## src/rtl/sprite_blitter.sv

```systemverilog
// -----------------------------------------------------------------------------
// sprite_blitter
//   XOR-blits 8-pixel-wide sprites into an on-chip monochrome frame buffer,
//   one whole frame-buffer row per cycle (read-modify-write), and reports
//   pixel collisions on vf. Also clears the frame buffer one row per cycle
//   and offers a combinational scan-out read port.
//
// Configuration macro:
//   SPRITE_WRAP_EN  defined   -> sprites wrap around the right and bottom edges
//                   undefined -> sprites are clipped at the right and bottom edges
//
// Ports:
//   clk          clock, rising edge
//   rst_n        asynchronous active-low reset (forces a full clear)
//   clear_req    clear request, sampled only in IDLE (wins over draw_req)
//   draw_req     draw request, sampled only in IDLE
//   row, col     sprite start row / column (taken modulo DISP_H / DISP_W)
//   height       sprite rows, clamped to MAX_ROWS
//   sprite_data  sprite row i at [8*(MAX_ROWS-i)-1 -: 8], bit7 = leftmost pixel
//   busy         high in any state but IDLE
//   done         one-cycle pulse when a clear or draw completes
//   vf           collision flag of the last draw
//   rd_row       scan-out row select
//   rd_data      frame-buffer row rd_row, bit x = pixel column x
// -----------------------------------------------------------------------------
module sprite_blitter #(
   parameter int DISP_W   = 64,
   parameter int DISP_H   = 32,
   parameter int MAX_ROWS = 15
) (
   input  logic                          clk,
   input  logic                          rst_n,
   input  logic                          clear_req,
   input  logic                          draw_req,
   input  logic [7:0]                    row,
   input  logic [7:0]                    col,
   input  logic [$clog2(MAX_ROWS+1)-1:0] height,
   input  logic [8*MAX_ROWS-1:0]         sprite_data,
   output logic                          busy,
   output logic                          done,
   output logic                          vf,
   input  logic [$clog2(DISP_H)-1:0]     rd_row,
   output logic [DISP_W-1:0]             rd_data
);

   localparam int XW = $clog2(DISP_W);
   localparam int YW = $clog2(DISP_H);
   localparam int HW = $clog2(MAX_ROWS+1);
   // One counter serves both the clear (rows) and the draw (sprite rows).
   localparam int CW = (YW > HW) ? YW : HW;

   typedef enum logic [1:0] {
      S_IDLE,
      S_CLEAR,
      S_DRAW,
      S_DONE
   } state_t;

   state_t                  state_q, state_d;
   logic [CW-1:0]           cnt_q, cnt_d;
   logic [XW-1:0]           x0_q, x0_d;
   logic [YW-1:0]           y0_q, y0_d;
   logic [HW-1:0]           h_q, h_d;
   logic [8*MAX_ROWS-1:0]   spr_q, spr_d;
   logic                    vf_q, vf_d;

   logic [DISP_W-1:0]       vram_q [DISP_H];

   logic [HW-1:0]           h_clamped;
   logic [7:0]              spr_byte;
   logic [7:0]              spr_rev;
   logic [DISP_W-1:0]       mask;
   logic [YW-1:0]           row_y;
   logic                    row_ok;
   logic                    hit;

   // -------------------------------------------------------------------------
   // Current sprite row -> frame-buffer row index and column mask
   // -------------------------------------------------------------------------
   assign h_clamped = (height > HW'(MAX_ROWS)) ? HW'(MAX_ROWS) : height;

   always_comb begin
      // NOTE: every signal assigned in a combinational block gets a default
      // first, so no path leaves it unassigned and no latch is inferred.
      spr_byte = '0;
      for (int i = 0; i < MAX_ROWS; i++) begin
         if (cnt_q == CW'(i)) spr_byte = spr_q[8*(MAX_ROWS-i)-1 -: 8];
      end
      // Pixel k (from the left) lands at column x0+k, i.e. bit x0+k.
      spr_rev = '0;
      for (int k = 0; k < 8; k++) spr_rev[k] = spr_byte[7-k];
   end

`ifdef SPRITE_WRAP_EN
   logic [2*DISP_W-1:0] wide_mask;

   always_comb begin
      // Bits shifted past the right edge fold back onto column 0.
      wide_mask = {{DISP_W{1'b0}}, DISP_W'(spr_rev)} << x0_q;
      mask      = wide_mask[DISP_W-1:0] | wide_mask[2*DISP_W-1:DISP_W];
      row_y     = y0_q + cnt_q[YW-1:0];
      row_ok    = 1'b1;
   end
`else
   logic [CW:0] y_sum;

   always_comb begin
      // Shifting within DISP_W bits discards columns past the right edge.
      mask   = DISP_W'(spr_rev) << x0_q;
      y_sum  = (CW+1)'(y0_q) + (CW+1)'(cnt_q);
      row_ok = (y_sum < (CW+1)'(DISP_H));
      row_y  = y_sum[YW-1:0];
   end
`endif

   assign hit = row_ok && ((vram_q[row_y] & mask) != '0);

   // -------------------------------------------------------------------------
   // FSM next state
   // -------------------------------------------------------------------------
   always_comb begin
      state_d = state_q;
      cnt_d   = cnt_q;
      x0_d    = x0_q;
      y0_d    = y0_q;
      h_d     = h_q;
      spr_d   = spr_q;
      vf_d    = vf_q;
      case (state_q)
         S_IDLE: begin
            if (clear_req) begin
               cnt_d   = '0;
               state_d = S_CLEAR;
            end else if (draw_req) begin
               x0_d    = XW'(32'(col) % DISP_W);
               y0_d    = YW'(32'(row) % DISP_H);
               h_d     = h_clamped;
               spr_d   = sprite_data;
               vf_d    = 1'b0;
               cnt_d   = '0;
               state_d = (h_clamped == '0) ? S_DONE : S_DRAW;
            end
         end
         S_CLEAR: begin
            cnt_d = cnt_q + CW'(1);
            if (cnt_q == CW'(DISP_H-1)) state_d = S_DONE;
         end
         S_DRAW: begin
            if (hit) vf_d = 1'b1;
            cnt_d = cnt_q + CW'(1);
            if (cnt_q == CW'(h_q) - CW'(1)) state_d = S_DONE;
         end
         S_DONE:  state_d = S_IDLE;
         default: state_d = S_IDLE;
      endcase
   end

   // -------------------------------------------------------------------------
   // State registers; reset lands in CLEAR so the frame buffer gets zeroed
   // -------------------------------------------------------------------------
   always_ff @(posedge clk or negedge rst_n) begin
      // NOTE: sequential state uses non-blocking assignments so every register
      // samples pre-edge values regardless of block ordering.
      if (!rst_n) begin
         state_q <= S_CLEAR;
         cnt_q   <= '0;
         x0_q    <= '0;
         y0_q    <= '0;
         h_q     <= '0;
         spr_q   <= '0;
         vf_q    <= 1'b0;
      end else begin
         state_q <= state_d;
         cnt_q   <= cnt_d;
         x0_q    <= x0_d;
         y0_q    <= y0_d;
         h_q     <= h_d;
         spr_q   <= spr_d;
         vf_q    <= vf_d;
      end
   end

   // NOTE: the frame buffer has no reset so it can map onto RAM/plain flops;
   // the CLEAR pass that follows every reset zeroes it instead.
   always_ff @(posedge clk) begin
      if (state_q == S_CLEAR) begin
         vram_q[cnt_q[YW-1:0]] <= '0;
      end else if (state_q == S_DRAW && row_ok) begin
         vram_q[row_y] <= vram_q[row_y] ^ mask;
      end
   end

   assign busy    = (state_q != S_IDLE);
   assign done    = (state_q == S_DONE);
   assign vf      = vf_q;
   assign rd_data = vram_q[rd_row];

endmodule

```

## config.mk

```make
export PLATFORM = ihp-sg13g2
export DESIGN_NAME = sprite_blitter
export DESIGN_NICKNAME = d
export VERILOG_FILES = /design/src/rtl/sprite_blitter.sv
export SDC_FILE = /design/constraint.sdc
export NUM_CORES = 2
export LEC_CHECK = 0
export ABC_AREA = 1
export ABC_CLOCK_PERIOD_IN_PS = 2800
export BUFFER_PORTS_ARGS = -buffer_cell sg13g2_buf_2
export CAP_MARGIN = 10
export CORE_ASPECT_RATIO = 0.5
export CORE_MARGIN = 22
export CORE_UTILIZATION = 55
export DETAILED_ROUTE_END_ITERATION = 10
export PLACE_DENSITY = 0.76
export SYNTH_ARGS = -nofsm -noshare
export SYNTH_HDL_FRONTEND = slang
export SYNTH_SLANG_ARGS = --single-unit
```

## constraint.sdc

```tcl
create_clock -name clk -period 2.8 [get_ports clk]
set_input_delay 0.42 -clock clk [delete_from_list [all_inputs] [get_ports clk]]
set_output_delay 0.42 -clock clk [all_outputs]
set_load 0.01 [all_outputs]
```

==> impl_metrics.py <==
metrics = {
    "final_layout": {
        "final_cell_mix": "a21oi_1 (3267), nor2_1 (2315), dfrbpq_1 (2184)",
        "fin_area_um2": 303000,
        "fin_nets": 21500,
        "syn_to_final_growth_pct": 23.2,
        "layout_commonest_cell": "a21oi_1",
        "drive_gt1_share_pct": 13.8,
    },
    "detailed_routing": {
        "wire_per_inst_um": 33.3,
        "routed-via-count": 139000,
        "ant_nets": 0,
        "via_per_inst": 6.50,
        "remaining_drc_errors": 0,
        "drt_wl_total_mm": 712,
        "drt_iter0_drc": 12100,
        "drtPass1Iterations": 5,
    },
    "cts": {
        "ctsRootBufferMaster": "buf_16",
        "cts_max_path_buffers": 4,
        "numCtsBuffers": 347,
        "clk_latency_ns": 0.46,
        "cts_tree": "built",
        "cts_sinks": 2191,
        "path_clk_slew_ns": 0.03,
        "htreeDepth": 6,
    },
    "timing": {
        "whs_ns": 0.180,
        "fin_ws_ns": -0.0471,
        "fin_crit_ns": 2.85,
        "drv_slew": 0,
        "slew_headroom_pct": 80.3,
        "drv_fanout": 3,
        "fin_crit_sh_pct": 102,
        "tns_ns": -0.954,
        "rsz0062_at_grt": "true",
        "setup_viol": 43,
        "tightest_slew_ns": 0.493,
        "hold_violations": 0,
        "finalClockSkew_ns": 0.0225,
        "max_freq_mhz": 351,
    },
    "floorplan": {
        "chipWidth_um": 990,
        "well_tap_count": 0,
        "fp.dieH_um": 517,
        "start_util_pct": 55.5,
        "pin_count": 216,
        "die_area_um2": 512000,
        "coreArea_um2": 443000,
        "rows": 124,
    },
    "global_route": {
        "grt_pass1_vias": 128000,
        "overflow": 0,
        "grt_antenna_before_repair": 0,
        "track_usage_pct": 16.9,
        "grt_max_degree": 9,
        "grt_pass1_wl_mm": 1020,
    },
    "hold_path": {
        "hp-class": "in -> reg",
    },
    "status": {
        "outcome": "finished with violations",
        "violations": "max-fanout violations, negative setup slack",
    },
    "worst_setup_path": {
        "required_ns": 3.12,
        "worstSetupPathType": "reg -> reg",
        "startpoint_type": "flip-flop",
        "critPathArrivalTime_ns": 3.16,
        "crit_fanout": 7,
        "endpoint_kind": "flip-flop",
    },
    "power_and_ir_drop": {
        "vdd_drop_max_uv": 27300,
        "p_per_area_nw_per_um2": 659,
        "p_leak_nw": 11300,
    },
    "synth": {
        "yosys.area_share.simple_pct": 19.2,
        "synth_top_area_cell": "dfrbpq_1",
        "synth_comb_area_leader": "compound AO/OA/AOI/OAI gates",
        "yosysWarningCount": 1,
        "synth-seq-cells": 2191,
        "synth_top_area_share_pct": 43.6,
        "synth_xor_area_share_pct": 0.0826,
        "yosys-top-cells-area": "dfrbpq_1 (44%), a21oi_1 (13%), o21ai_1 (7.5%), nor2_1 (7.0%), buf_8 (6.0%)",
        "synth_compound_area_share_pct": 22.0,
        "yosys-mux-area-fraction_pct": 1.99,
        "syn_area_um2": 246000,
        "ys_seq_area_share_pct": 43.6,
        "synth_top_flop_cell": "dfrbpq_1",
        "synth_cell_types": 37,
        "netlist_instances": 16900,
        "synth_area_per_cell_um2": 14.5,
    },
    "placed_design": {
        "placed_area_um2": 276000,
        "gp_congestion": 0.573,
        "place_ws_ns": -0.421,
        "dpl.hpwl_mm": 543,
        "io_buffer_count": 210,
    },
    "flow_run": {
        "maxCapViolCount": 0,
    },
}
-- critical path: stages, from the launching register on --
cell and delay (ns):
dfrbpq_2 0.21, buf_8 0.10, inv_8 0.02, nor3_2 0.18, buf_2 0.16, buf_8 0.08
nand3_1 0.07, nand2_1 0.05, nor2_2 0.04, nand2_1 0.05, nor2_2 0.06, buf_8 0.10
inv_1 0.06, nand3_1 0.14, nand2_2 0.07, buf_1 0.09, buf_1 0.08, nand2_2 0.06
nand3_1 0.06, nand3_1 0.14, buf_1 0.11, nand2b_1 0.04, nand3b_1 0.35, buf_8 0.22
buf_16 0.10, a21oi_1 0.07
-- layout make-up --
type,count,area (um2)
Inverter,963,5340
Fill cell,20400,140000
Timing Repair Buffer,3751,49100
Antenna cell,10,54.4
Tie cell,2048,14900
Multi-Input combinational cell,12100,108000
Clock buffer,393,17800
Clock inverter,1,5.44
Sequential cell,2191,107000
-- registers in the layout (all words and copies together), names as in the netlist --
register  flops
vram_q     2048
spr_q       120
x0_q          6
cnt_q         5
y0_q          5
h_q           4
state_q       2
vf            1
-- power breakdown --
group	switching [mW]	internal (mW)
logic	56.1	43.2
clock network	10.6	20.4
registers	7.32	62.1
total	74.0	126
-- metal layers --
metal	global-route usage, %	share of wire [%]	routed length (um)
Metal2	37.8	43	309000
Metal3	28.6	46	326000
Metal4	1.94	9.8	70000
Metal5	0.352	1.0	7110
-- path summary, 6_finish.rpt --
check | from | to | slack, ns | cells past startpoint
worst min register to register | vram_q[7][6] | vram_q[7][6] | 0.30 | 2
worst max register to register | cnt_q[0] | vram_q[27][62] | -0.05 | 25
worst max-delay path | cnt_q[0] | vram_q[27][62] | -0.05 | 25
max in group asynchronous | rst_n | y0_q[0] | 1.74 | 4
min in group asynchronous | rst_n | spr_q[114] | 0.24 | 1
worst min-delay path | sprite_data[116] | spr_q[116] | 0.18 | 2
-- Yosys cell counts (5+ instances only) --
library cell,count
and2_1,237
a21oi_1,3556
nand4_1,28
nor2_2,40
nand3_1,810
nand3b_1,57
inv_2,16
nor2b_2,10
a21oi_2,15
mux2_1,270
nor3_1,152
xnor2_1,8
nor3_2,5
buf_16,11
a21o_1,82
nor2b_1,420
inv_1,941
buf_2,149
buf_1,483
inv_4,6
or2_1,5
dfrbpq_1,2191
nand2_1,1540
a221oi_1,84
buf_4,470
o21ai_1,2024
nor2_1,2356
buf_8,626
nand2_2,55
and3_1,25
nand2b_1,172
a22oi_1,93
xor2_1,6
-- logic make-up after synthesis --
kind of cell | after synthesis
buffers and inverters | 2702
other | 1
AOI/OAI and AO/OA | 5854
DFF | 2191
and+or+nand+nor | 5915
xor gates and xnor gates | 14
muxes | 270
-- through the flow --
stage / util, % / power [mW] / std cells
global route: 68.3 / 208 / 21400
detailed placement: 62.4 / 158 / 20800
global placement: 62.4 / 155 / 20800
CTS: 67.1 / 191 / 21300
floorplan: - / 123 / 19000
finish: 68.4 / 200 / 21400
-- what timing repair did --
action,CTS,global route
endpoints found under the hold margin,114,0
setup buffers,51,84
gates cloned,0,0
pin swaps,33,110
setup endpoints to repair,1621,1737
resized for setup,141,665
hold buffers,114,0
No activity file was read; power rests on OpenSTA's default activity.
